==> config.mk <==
export PLATFORM = ihp-sg13g2
export DESIGN_NAME = mem_arbiter
export DESIGN_NICKNAME = d
export VERILOG_FILES = /design/src/rtl/mem_arb_pkg.sv /design/src/rtl/mem_watchdog.sv /design/src/rtl/mem_arbiter.sv
export SDC_FILE = /design/constraint.sdc
export NUM_CORES = 1
export LEC_CHECK = 0
export BUFFER_PORTS_ARGS = -buffer_cell sg13g2_buf_2
export CAP_MARGIN = 20
export CORE_MARGIN = 20
export CORE_UTILIZATION = 40
export CTS_CLUSTER_DIAMETER = 60
export DETAILED_ROUTE_END_ITERATION = 8
export PLACE_DENSITY_LB_ADDON = 0.3
export SYNTH_ARGS = -nofsm -noshare
export SYNTH_HDL_FRONTEND = slang
export SYNTH_SLANG_ARGS = --single-unit
==> constraint.sdc <==
create_clock -name clk -period 1.3 [get_ports clk]
set_input_delay 0.13 -clock clk [delete_from_list [all_inputs] [get_ports clk]]
set_output_delay 0.13 -clock clk [all_outputs]
set_load 0.05 [all_outputs]
==> src/rtl/mem_arb_pkg.sv <==
// Shared types for the two-port memory arbiter.
//   arb_state_t : transaction sequencer states
//   grant_t     : which requester owns the current/last transaction
//   ARB_CNT_W   : width of the WAIT-phase timeout counter
package mem_arb_pkg;

  typedef enum logic [1:0] {IDLE, ISSUE, WAIT, RESP} arb_state_t;
  typedef enum logic {GRANT_I, GRANT_D} grant_t;

  localparam int ARB_CNT_W = 8;

endpackage

==> src/rtl/mem_watchdog.sv <==
// WAIT-phase timeout counter.
//   clk, rst_n : clock, synchronous active-low reset
//   clr_i      : zero the counter (has priority over en_i)
//   en_i       : count one WAIT cycle without completion
//   expired_o  : the next counted cycle reaches TIMEOUT
module mem_watchdog
  import mem_arb_pkg::*;
#(
  parameter int TIMEOUT = 16
) (
  input  logic clk,
  input  logic rst_n,
  input  logic clr_i,
  input  logic en_i,
  output logic expired_o
);

  logic [ARB_CNT_W-1:0] cnt_q, cnt_d;

  always_comb begin
    cnt_d = cnt_q;
    if (clr_i)     cnt_d = '0;
    else if (en_i) cnt_d = cnt_q + 1'b1;
  end

  always_ff @(posedge clk) begin
    if (!rst_n) cnt_q <= '0;
    else        cnt_q <= cnt_d;
  end

  // Flag one count early so the arbiter leaves WAIT on the same edge the
  // count would reach TIMEOUT, giving exactly TIMEOUT WAIT cycles.
  assign expired_o = (cnt_q == ARB_CNT_W'(TIMEOUT - 1));

endmodule

==> src/rtl/mem_arbiter.sv <==
// Round-robin arbiter sharing one memory bus between the instruction-fetch
// port (read-only) and the data port (read/write). Each access is a single
// strobe followed by a wait for mem_done, bounded by TIMEOUT.
//   clk, rst_n                     : clock, synchronous active-low reset
//   i_addr/i_rstrobe               : fetch request (level, held until i_done)
//   i_rdata/i_done/i_err           : fetch response (one-cycle pulse)
//   d_addr/d_wdata/d_wmask         : data request payload
//   d_wstrobe/d_rstrobe            : data write/read request (level)
//   d_rdata/d_done/d_err           : data response (one-cycle pulse)
//   mem_addr/mem_wdata/mem_wmask   : downstream payload, held per transaction
//   mem_wstrobe/mem_rstrobe        : downstream one-cycle strobes
//   mem_rdata/mem_done             : downstream completion
//   busy                           : arbiter not in IDLE
module mem_arbiter
  import mem_arb_pkg::*;
#(
  parameter int TIMEOUT = 16
) (
  input  logic        clk,
  input  logic        rst_n,
  input  logic [31:0] i_addr,
  input  logic        i_rstrobe,
  output logic [31:0] i_rdata,
  output logic        i_done,
  output logic        i_err,
  input  logic [31:0] d_addr,
  input  logic [31:0] d_wdata,
  input  logic [3:0]  d_wmask,
  input  logic        d_wstrobe,
  input  logic        d_rstrobe,
  output logic [31:0] d_rdata,
  output logic        d_done,
  output logic        d_err,
  output logic [31:0] mem_addr,
  output logic [31:0] mem_wdata,
  output logic [3:0]  mem_wmask,
  output logic        mem_wstrobe,
  output logic        mem_rstrobe,
  input  logic [31:0] mem_rdata,
  input  logic        mem_done,
  output logic        busy
);

  arb_state_t  state_q, state_d;
  grant_t      grant_q, grant_d, last_grant_q, last_grant_d;
  logic [31:0] mem_addr_q, mem_addr_d, mem_wdata_q, mem_wdata_d;
  logic [3:0]  mem_wmask_q, mem_wmask_d;
  logic        mem_rstrobe_q, mem_rstrobe_d, mem_wstrobe_q, mem_wstrobe_d;
  logic [31:0] i_rdata_q, i_rdata_d, d_rdata_q, d_rdata_d;
  logic        i_done_q, i_done_d, i_err_q, i_err_d;
  logic        d_done_q, d_done_d, d_err_q, d_err_d;
  logic        busy_q, busy_d;

  logic        i_req, d_req, pick_d;
  logic        wd_clr, wd_en, wd_expired;

  mem_watchdog #(.TIMEOUT(TIMEOUT)) u_wd (
    .clk       (clk),
    .rst_n     (rst_n),
    .clr_i     (wd_clr),
    .en_i      (wd_en),
    .expired_o (wd_expired)
  );

  assign i_req = i_rstrobe;
  assign d_req = d_rstrobe | d_wstrobe;
  // Lone requester wins; on contention the port not granted last wins.
  assign pick_d = d_req && (!i_req || (last_grant_q == GRANT_I));

  always_comb begin
    state_d       = state_q;
    grant_d       = grant_q;
    last_grant_d  = last_grant_q;
    mem_addr_d    = mem_addr_q;
    mem_wdata_d   = mem_wdata_q;
    mem_wmask_d   = mem_wmask_q;
    mem_rstrobe_d = 1'b0;
    mem_wstrobe_d = 1'b0;
    i_rdata_d     = i_rdata_q;
    d_rdata_d     = d_rdata_q;
    i_done_d      = 1'b0;
    i_err_d       = 1'b0;
    d_done_d      = 1'b0;
    d_err_d       = 1'b0;
    wd_clr        = 1'b0;
    wd_en         = 1'b0;

    case (state_q)
      IDLE: begin
        if (i_req || d_req) begin
          state_d = ISSUE;
          // Strobe registers are loaded here so they are high during ISSUE.
          if (pick_d) begin
            grant_d       = GRANT_D;
            mem_addr_d    = d_addr;
            mem_wdata_d   = d_wdata;
            mem_wmask_d   = d_wmask;
            mem_rstrobe_d = d_rstrobe;
            mem_wstrobe_d = d_wstrobe;
          end else begin
            grant_d       = GRANT_I;
            mem_addr_d    = i_addr;
            mem_wdata_d   = '0;
            mem_wmask_d   = '0;
            mem_rstrobe_d = 1'b1;
            mem_wstrobe_d = 1'b0;
          end
          last_grant_d = grant_d;
        end
      end
      ISSUE: begin
        state_d = WAIT;
        wd_clr  = 1'b1;
      end
      WAIT: begin
        if (mem_done || wd_expired) begin
          state_d = RESP;
          if (grant_q == GRANT_D) begin
            d_done_d  = 1'b1;
            d_err_d   = !mem_done;
            d_rdata_d = mem_done ? mem_rdata : '0;
          end else begin
            i_done_d  = 1'b1;
            i_err_d   = !mem_done;
            i_rdata_d = mem_done ? mem_rdata : '0;
          end
        end else begin
          wd_en = 1'b1;
        end
      end
      RESP:    state_d = IDLE;
      default: state_d = IDLE;
    endcase

    busy_d = (state_d != IDLE);
  end

  always_ff @(posedge clk) begin
    if (!rst_n) begin
      state_q       <= IDLE;
      grant_q       <= GRANT_I;
      last_grant_q  <= GRANT_I;
      mem_addr_q    <= '0;
      mem_wdata_q   <= '0;
      mem_wmask_q   <= '0;
      mem_rstrobe_q <= 1'b0;
      mem_wstrobe_q <= 1'b0;
      i_rdata_q     <= '0;
      d_rdata_q     <= '0;
      i_done_q      <= 1'b0;
      i_err_q       <= 1'b0;
      d_done_q      <= 1'b0;
      d_err_q       <= 1'b0;
      busy_q        <= 1'b0;
    end else begin
      state_q       <= state_d;
      grant_q       <= grant_d;
      last_grant_q  <= last_grant_d;
      mem_addr_q    <= mem_addr_d;
      mem_wdata_q   <= mem_wdata_d;
      mem_wmask_q   <= mem_wmask_d;
      mem_rstrobe_q <= mem_rstrobe_d;
      mem_wstrobe_q <= mem_wstrobe_d;
      i_rdata_q     <= i_rdata_d;
      d_rdata_q     <= d_rdata_d;
      i_done_q      <= i_done_d;
      i_err_q       <= i_err_d;
      d_done_q      <= d_done_d;
      d_err_q       <= d_err_d;
      busy_q        <= busy_d;
    end
  end

  assign mem_addr    = mem_addr_q;
  assign mem_wdata   = mem_wdata_q;
  assign mem_wmask   = mem_wmask_q;
  assign mem_rstrobe = mem_rstrobe_q;
  assign mem_wstrobe = mem_wstrobe_q;
  assign i_rdata     = i_rdata_q;
  assign i_done      = i_done_q;
  assign i_err       = i_err_q;
  assign d_rdata     = d_rdata_q;
  assign d_done      = d_done_q;
  assign d_err       = d_err_q;
  assign busy        = busy_q;

endmodule
==> metrics.yaml, run 1 <==
run_status:
  status: "complete, but fails checks"
  violations: "fanout limit"
place:
  dp_hpwl_mm: 28.09
  port_buffers: 276
  routabilityCongestion: 0.6359
grt:
  grt_overflow: 0
  grt_pass1_vias: 7977
  grtUsagemetal3_pct: 17.23
  grtUsageTotal_pct: 11.19
  antenna_found_initial: 0
  grt_max_degree: 17
  busiest_layer: "Metal2"
  use_metal4_pct: 0.3820
  grt_pass1_wl_mm: 59.92
  use_metal2_pct: 28.39
sta:
  setup_tns_ns: 0
  timing.fmax_ghz: 0.8144
  timing.final.crit_share_pct: 94.45
  setup_viol: 0
  holdWs_ns: 0.2911
  relSlewSlack_pct: 88.53
  drv_fanout: 1
  slew_violations: 0
  hold_violations: 0
  rsz0062_at_grt: "no"
  skew_ns: 0.01366
  tightest_slew_ns: 0.2876
  min_period_ns: 1.228
floorplan:
  ios: 277
  die_y_microns: 217.2
  core_area_sq_mm: 0.03071
  tap_cells: 0
  die_area_sq_mm: 0.04718
  rows: 46
  start_util_pct: 40.90
  fp.dieW_microns: 217.2
yosys:
  ys_warn_count: 1
  ys_seq_elements: 150
  synth_top_area_share_pct: 58.49
  ys_types: 26
  synth_area_leaders: "dfrbpq_1 58%, a21oi_1 12%, nand3_1 7.4%, o21ai_1 7.1%, nand2_1 4.5%"
  synthTopCellsByCount: "170 x a21oi_1, 150 x dfrbpq_1, 102 x nand3_1"
  syn-mean-instance-area_sq_um: 17.35
  synth_seq_area_share_pct: 58.49
  syn_inst: 724
  ys.flop_type: "dfrbpq_1"
  post-synth-top-count-cell: "a21oi_1"
  yosys.area.top_type: "dfrbpq_1"
  synth_area_sq_mm: 0.01256
hold_path:
  worstHoldPathType: "flip-flop to flip-flop"
  min_path_cells: 2
cts:
  cts_setup_buffers: 0
  cts_max_path_buffers: 3
  cts-buffers-inserted: 49
  cts_root_buffer: "buf_8"
  clock_latency_ns: 0.38
  tritoncts: "done"
  clock-sinks: 150
  path_clk_slew_ns: 0.03
  htreeDepth: 5
worst_setup_path:
  cp_slowest_stage_delay_ns: 0.36
  crit_buf_inv: 4
  crit_type: "input port to flip-flop"
  crit_fanout: 8
  end_kind: "flip-flop"
  crit_top_cell: "a21oi_1"
  arrival_ns: 1.46
  worst_path_dominant_cell_family: "buffers and inverters"
  r2r_cells: 6
  startpoint_type: "input port"
  critPathSlowestCell: "dlygate4sd3_1"
  worstPathCellList: "dlygate4sd3_1, buf_2, nor3_1, nand2b_1, buf_8, buf_1, a21oi_1, a21oi_1"
  worstPathRequired_ns: 1.53
  cp_num_cells: 8
  reg2reg_slack_ns: 0.10
drt:
  drt-pass1-iter-count: 4
  drt-total-wl_mm: 40.58
  wl_per_cell_microns: 28.88
  via_per_inst: 5.539
  post-route-drc-count: 0
  dr_total_vias: 7782
  ant_nets: 0
  drt_iter0_drc: 476
run:
  cap_viol_max_count: 0
layout:
  drive_gt1_share_pct: 25.91
  num_antenna_cells: 0
  area_growth_pct: 62.02
  fin_nets: 1535
  fill_cells: 1406
power:
  ir_drop_mv: 10.92
  p_leak_uw: 0.8334
  powerDensity_mw_per_mm2: 718.3
-- routing by layer --
metal | routed length [microns] | up-vias
Metal3 | 17530 | 293
Metal1 | - | 3872
Metal5 | 20 | -
Metal2 | 21420 | 3613
Metal4 | 1605 | 4
-- per-stage QoR --
step	utilization (%)	area (sq um)	instances	setup WS [ns]	total power, uW
final	66.27	20350	1405	0.07212	14620
after global routing	66.27	20350	1405	0.01008	15060
after CTS	66.25	20350	1405	0.08068	14560
after detailed placement	53.89	16550	1209	0.1111	9017
after global placement	53.87	16550	1208	0.1484	8995
after floorplan	-	13640	873	0.3338	8232
-- where the power goes --
part	switching (uW)	internal (uW)	total (uW)
logic	1570	890	2460
clock network	1610	3670	5280
registers	145	6740	6880
-- final timing paths --
kind | from | endpoint
hold reg to reg | mem_wdata[4]$_SDFFE_PN0P_ | mem_wdata[4]$_SDFFE_PN0P_
setup / recovery | d_rstrobe | mem_addr[23]$_SDFFE_PN0P_
setup reg to reg | last_grant_q$_SDFFE_PN0P_ | mem_addr[6]$_SDFFE_PN0P_
hold / removal | mem_wdata[4]$_SDFFE_PN0P_ | mem_wdata[4]$_SDFFE_PN0P_
-- state kept, by name, summed over array words and instances, names as in the netlist --
| signal | count |
|---|---|
| busy | 1 |
| d_rdata | 32 |
| state_q | 2 |
| d_done | 1 |
| d_err | 1 |
| i_err | 1 |
| mem_addr | 32 |
| i_rdata | 32 |
| mem_wdata | 32 |
| mem_wmask | 4 |
| u_wd.cnt_q | 8 |
| i_done | 1 |
| mem_wstrobe | 1 |
| last_grant_q | 1 |
| mem_rstrobe | 1 |
-- cells by family after synthesis --
logic type,synth area share (%)
flip-flops,58.49
other,0.05777
AND/OR/NAND/NOR,14.98
buffers and inverters,6.268
XOR/XNOR,0.4622
AO/OA/AOI/OAI,19.74
-- cell usage in the layout (no fill, tap or decap), types with 3 or more instances in the layout --
master	netlist	routed
dfrbpq_1	150	150
tiehi	1	150
dlygate4sd3_1	0	137
nor4_2	3	3
nor4_1	4	4
o21ai_1	99	99
buf_4	3	4
nand2_1	78	78
nor2_1	9	9
buf_8	8	41
buf_1	24	103
nand3_1	102	102
inv_1	5	15
buf_16	0	16
nor3_1	6	6
xnor2_1	4	4
a21oi_1	170	170
nand2b_1	5	5
buf_2	39	295
-- what timing repair did --
item,in CTS,in global routing
setup endpoints to repair,0,11
hold buffers,137,0
hold endpoints to repair,136,0
gates resized for setup,0,2
-- worst min-delay path, stage by stage, from the launching register on --
cell	delay [ns]
dfrbpq_1	0.17
nand2_1	0.03
a21oi_1	0.05
-- area by class of cell --
class | instances | area (sq um) | area share [%]
multi-input combinational | 494 | 4424 | 21.73
sequential | 150 | 7348 | 36.10
clock inverter | 10 | 54.43 | 0.2674
inverter | 5 | 27.22 | 0.1337
timing repair buffer | 547 | 5908 | 29.02
tie | 150 | 1089 | 5.349
clock buffer | 49 | 1504 | 7.390
(Power assumes the default switching activity.)
==> run 2, diff against run 1 <==
Settings changed: CELL_PAD_IN_SITES_DETAIL_PLACEMENT set to 0, CELL_PAD_IN_SITES_GLOBAL_PLACEMENT set to 1, PLACE_DENSITY set to 0.94, PLACE_DENSITY_LB_ADDON 0.3 to unset.
Clock period 1.3 ns to 1.6 ns, I/O delays scaled along.
==> metrics.yaml, run 2 (same netlist as run 1, synthesis figures left out) <==
cts:
  htreeDepth: 5
  clock-sinks: 150
  clock_latency_ns: 0.36
  cts-buffers-inserted: 49
  cts_root_buffer: "buf_8"
  cts_max_path_buffers: 3
  tritoncts: "done"
  path_clk_slew_ns: 0.03
grt:
  grt_pass1_wl_mm: 56.69
  grt_pass1_vias: 7772
  use_metal2_pct: 25.31
  grtUsageTotal_pct: 10.47
  grt_overflow: 0
  grtUsagemetal3_pct: 17.27
  busiest_layer: "Metal2"
  grt_max_degree: 17
  use_metal4_pct: 0.1677
  antenna_found_initial: 0
sta:
  tightest_slew_ns: 0.2873
  setup_viol: 0
  drv_fanout: 1
  worst_slack_ns: 0.08318
  hold_violations: 0
  skew_ns: 0.004144
  timing.final.crit_share_pct: 94.80
  min_period_ns: 1.517
  relSlewSlack_pct: 88.54
  slew_violations: 0
  timing.fmax_ghz: 0.6593
power:
  internal_power_uw: 9154
  switching_share_pct: 22.36
  power.switching_uw: 2636
  powerDensity_mw_per_mm2: 596.5
  p_comb_share_pct: 16.4
  power.share.sequential_pct: 47.4
  p_clk_share_pct: 36.2
  ir_drop_mv: 20.74
  p_leak_uw: 0.8591
floorplan:
  fp.dieW_microns: 217.2
  rows: 46
  tap_cells: 0
  die_y_microns: 217.2
  ios: 277
  start_util_pct: 40.90
  core_area_sq_mm: 0.03071
  die_area_sq_mm: 0.04718
worst_setup_path:
  arrival_ns: 1.76
  cp_slowest_stage_delay_ns: 0.38
  crit_buf_inv: 4
  worst_path_dominant_cell_family: "buffers and inverters"
  worstPathCellList: "nor2_2, nor2b_2, buf_8, buf_1, buf_1, o21ai_1, a21oi_1, dlygate4sd3_1"
  critPathSlowestCell: "dlygate4sd3_1"
  worstPathRequired_ns: 1.85
  crit_fanout: 8
  crit_top_cell: "buf_1"
  end_kind: "flip-flop"
  crit_type: "flip-flop to flip-flop"
  startpoint_type: "flip-flop"
layout:
  area_growth_pct: 57.35
  drive_gt1_share_pct: 25.90
  post-route-util_pct: 64.36
  layout_common_cells: "288 x buf_2, 170 x a21oi_1, 150 x dfrbpq_1, 150 x tiehi, 117 x dlygate4sd3_1"
  fin_nets: 1493
  num_antenna_cells: 0
  final_common_cell: "buf_2"
place:
  port_buffers: 276
  dp_slack_ns: 0.3014
  routabilityCongestion: 0.6441
  dp_hpwl_mm: 27.24
drt:
  drt_iter0_drc: 421
  via_per_inst: 5.494
  post-route-drc-count: 0
  dr_total_vias: 7489
  drt-total-wl_mm: 37.84
  drt-pass1-iter-count: 4
  ant_nets: 0
  wl_per_cell_microns: 27.76
run_status:
  status: "complete, but fails checks"
  violations: "fanout limit"
hold_path:
  worstHoldPathType: "input port to flip-flop"
run:
  cap_viol_max_count: 0
## run 2: changes by cell type in the layout (fill, tap and decap cells not counted), sizes merged
| cell | change |
|---|---|
| dlygate4sd3 | -20 |
| buf | -22 |
## run 2: area by class of cell
| cell class | count | area [sq um] |
|---|---|---|
| clock inverters | 10 | 54.43 |
| fillers | 1452 | 10950 |
| multi-input cells | 494 | 4440 |
| repair buffers | 505 | 5305 |
| clock buffers | 49 | 1504 |
| flip-flops and latches | 150 | 7348 |
| tie cells | 150 | 1089 |
| inverters | 5 | 27.22 |
## run 2: path summary, 6_finish.rpt
path                             startpoint                        end  slack (ns)  cells past startpoint
setup / recovery      state_q[0]$_SDFF_PN0_  mem_addr[12]$_SDFFE_PN0P_        0.08                      8
hold / removal                 mem_rdata[3]    i_rdata[3]$_SDFFE_PN0P_        0.02                      3
setup reg to reg      state_q[0]$_SDFF_PN0_  mem_addr[12]$_SDFFE_PN0P_        0.08                      8
hold reg to reg   mem_wdata[0]$_SDFFE_PN0P_  mem_wdata[0]$_SDFFE_PN0P_        0.29                      2
## run 2: through the flow
step | hold WS (ns) | setup TNS, ns | area [sq um] | total power (uW) | instances
final | 0.01576 | 0 | 19770 | 11790 | 1363
after global routing | 0.0009927 | -0.009863 | 19770 | 12180 | 1363
after CTS | 0.00008374 | 0 | 19730 | 11770 | 1362
after detailed placement | 0.2836 | 0 | 16260 | 7255 | 1186
after global placement | 0.2814 | 0 | 16260 | 7236 | 1186
after floorplan | 0.2540 | 0 | 13640 | 6689 | 873
## run 2: worst reg2reg max path, stage delays in order, from the launching register on
cell	delay, ns
dfrbpq_1	0.20
nor2_2	0.10
nor2b_2	0.16
buf_8	0.10
buf_1	0.11
buf_1	0.16
o21ai_1	0.11
a21oi_1	0.09
dlygate4sd3_1	0.38
## run 2: routing by layer
layer / up-vias / part of all wire, % / wire length [microns]
Metal5: - / 0.10 / 39
Metal4: 10 / 3.4 / 1270
Metal1: 3794 / - / -
Metal2: 3479 / 50 / 18990
Metal3: 206 / 46 / 17530
## run 2: timing repair
item	4_1_cts	5_1_grt
endpoints found under the setup margin	0	14
hold buffers	117	0
setup buffers	0	1
hold endpoints to repair	128	0
gates resized for setup	0	11
## run 2: power groups by stage
| stage | clock network (uW) | registers, uW | logic (uW) |
|---|---|---|---|
| after global placement | 0 | 5610 | 1620 |
| after CTS | 4320 | 5580 | 1870 |
| final | 4270 | 5590 | 1930 |
| after global routing | 4500 | 5610 | 2070 |
| after detailed placement | 0 | 5620 | 1630 |
| after floorplan | 0 | 6050 | 637 |
==> run 3, diff against run 2 <==
Settings changed: SLEW_MARGIN set to 20.
Clock period 1.6 ns to 1.9 ns, I/O delays scaled along.
==> metrics.yaml, run 3 (same netlist as run 1, synthesis figures left out) <==
worst_setup_path:
  cp_slowest_stage_delay_ns: 0.30
  worst_path_dominant_cell_family: "simple AND/OR/NAND/NOR gates"
  end_kind: "flip-flop"
  crit_fanout: 8
  startpoint_type: "flip-flop"
  crit_type: "flip-flop to flip-flop"
  arrival_ns: 1.61
  critPathSlowestCell: "nor2b_1"
  crit_top_cell: "buf_8"
  worstPathRequired_ns: 2.14
  crit_buf_inv: 3
  worstPathCellList: "nor2_1, nor2b_1, buf_8, buf_8, buf_1, nand3_1, a21oi_1"
drt:
  dr_total_vias: 7256
  ant_nets: 0
  post-route-drc-count: 0
  wl_per_cell_microns: 27.51
  drt-total-wl_mm: 36.35
  drt_iter0_drc: 418
  drt-pass1-iter-count: 4
  via_per_inst: 5.493
layout:
  drive_gt1_share_pct: 25.59
  fin_nets: 1451
  final_common_cell: "buf_2"
  num_antenna_cells: 0
  fill_cells: 1551
  regArea_sq_mm: 0.007348
  layout_common_cells: "280 x buf_2, 170 x a21oi_1, 150 x dfrbpq_1, 150 x tiehi, 107 x buf_1"
  multi_input_area_sq_mm: 0.004420
  area_growth_pct: 51.36
floorplan:
  core_area_sq_mm: 0.03071
  die_area_sq_mm: 0.04718
  tap_cells: 0
  ios: 277
  fp.dieW_microns: 217.2
  rows: 46
  start_util_pct: 40.90
  die_y_microns: 217.2
cts:
  cts-buffers-inserted: 49
  cts_root_buffer: "buf_8"
  clock_latency_ns: 0.37
  clock-sinks: 150
  cts_setup_buffers: 0
  htreeDepth: 5
  tritoncts: "done"
  cts_max_path_buffers: 3
  path_clk_slew_ns: 0.03
run:
  cap_viol_max_count: 0
grt:
  grt_pass1_vias: 7564
  grtUsageTotal_pct: 10.11
  grt_max_degree: 17
  antenna_found_initial: 0
  grt_overflow: 0
  grt_pass1_wl_mm: 54.47
hold_path:
  worstHoldPathType: "input port to flip-flop"
power:
  power.share.sequential_pct: 47.7
  p_leak_uw: 0.8741
  p_clk_share_pct: 36.8
  powerDensity_mw_per_mm2: 517.5
  switching_share_pct: 22.60
  internal_power_uw: 7616
  ir_drop_mv: 5.879
  power.switching_uw: 2224
  p_comb_share_pct: 15.4
sta:
  tightest_slew_ns: 0.3107
  timing.final.crit_share_pct: 72.31
  setup_viol: 0
  timing.fmax_ghz: 0.7279
  setup_tns_ns: 0
  skew_ns: 0.007685
  drv_fanout: 1
  min_period_ns: 1.374
  hold_violations: 0
  slew_violations: 0
  rsz0062_at_grt: "no"
  relSlewSlack_pct: 87.61
  worst_slack_ns: 0.5262
place:
  dp_slack_ns: 0.5128
  routabilityCongestion: 0.6292
  dp_hpwl_mm: 27.31
  port_buffers: 276
run_status:
  status: "complete, but fails checks"
  violations: "fanout limit"
-- run 3: cell types whose count changed in the layout (fill, tap and decap cells not counted), sizes merged --
cell,change
buf,+1
dlygate4sd3,-43
-- run 3: worst reg2reg max path: stages, from the launching register on --
cell and delay (ns):
dfrbpq_1 0.19, nor2_1 0.11, nor2b_1 0.30, buf_8 0.17, buf_8 0.08, buf_1 0.16
nand3_1 0.13, a21oi_1 0.10
-- run 3: metal layers --
metal	routed length, microns	part of all wire (%)	vias to the layer above	global-route usage [%]
Metal5	78	0.21	-	0.08065
Metal4	844	2.3	2	0.03727
Metal3	16980	47	192	16.90
Metal2	18440	51	3354	24.14
Metal1	-	-	3708	-
-- run 3: power groups by stage --
stage / Clock, uW / Combinational [uW] / Sequential [uW]
after floorplan: 0 / 536 / 5100
after global placement: 0 / 1370 / 4720
after detailed placement: 0 / 1380 / 4730
after CTS: 3660 / 1480 / 4700
after global routing: 3800 / 1620 / 4720
final: 3620 / 1520 / 4700
-- run 3: cell type report --
class                           instances  area share [%]
Tie cell                              150           5.725
Clock inverter                         10          0.2863
Multi-Input combinational cell        494           23.24
Clock buffer                           49           7.910
Inverter                                5          0.1431
Sequential cell                       150           38.65
Timing Repair Buffer                  463           24.05
-- run 3: timing repair --
action | CTS | global route
hold buffers | 72 | 2
setup endpoints to repair | 0 | 0
resized for setup | 0 | 0
hold endpoints to repair | 77 | 2
-- run 3: final timing paths --
| path | start | to | slack (ns) | cells after the start |
|---|---|---|---|---|
| max reg2reg | state_q[0]$_SDFF_PN0_ | mem_wdata[3]$_SDFFE_PN0P_ | 0.53 | 7 |
| min reg2reg | mem_wdata[29]$_SDFFE_PN0P_ | mem_wdata[29]$_SDFFE_PN0P_ | 0.29 | 2 |
| max | state_q[0]$_SDFF_PN0_ | mem_wdata[3]$_SDFFE_PN0P_ | 0.53 | 7 |
| min | d_wdata[29] | mem_wdata[29]$_SDFFE_PN0P_ | 0.01 | 3 |
-- run 3: through the flow --
stage	std cells	hold WS [ns]	power, uW	utilization [%]	cell area (sq um)
after floorplan	873	0.2833	5632	-	13640
after global placement	1188	0.2795	6094	52.90	16250
after detailed placement	1188	0.2877	6113	52.90	16250
after CTS	1319	0.00005179	9835	61.80	18980
after global routing	1321	0.00001102	10140	61.91	19010
final	1321	0.01311	9841	61.91	19010
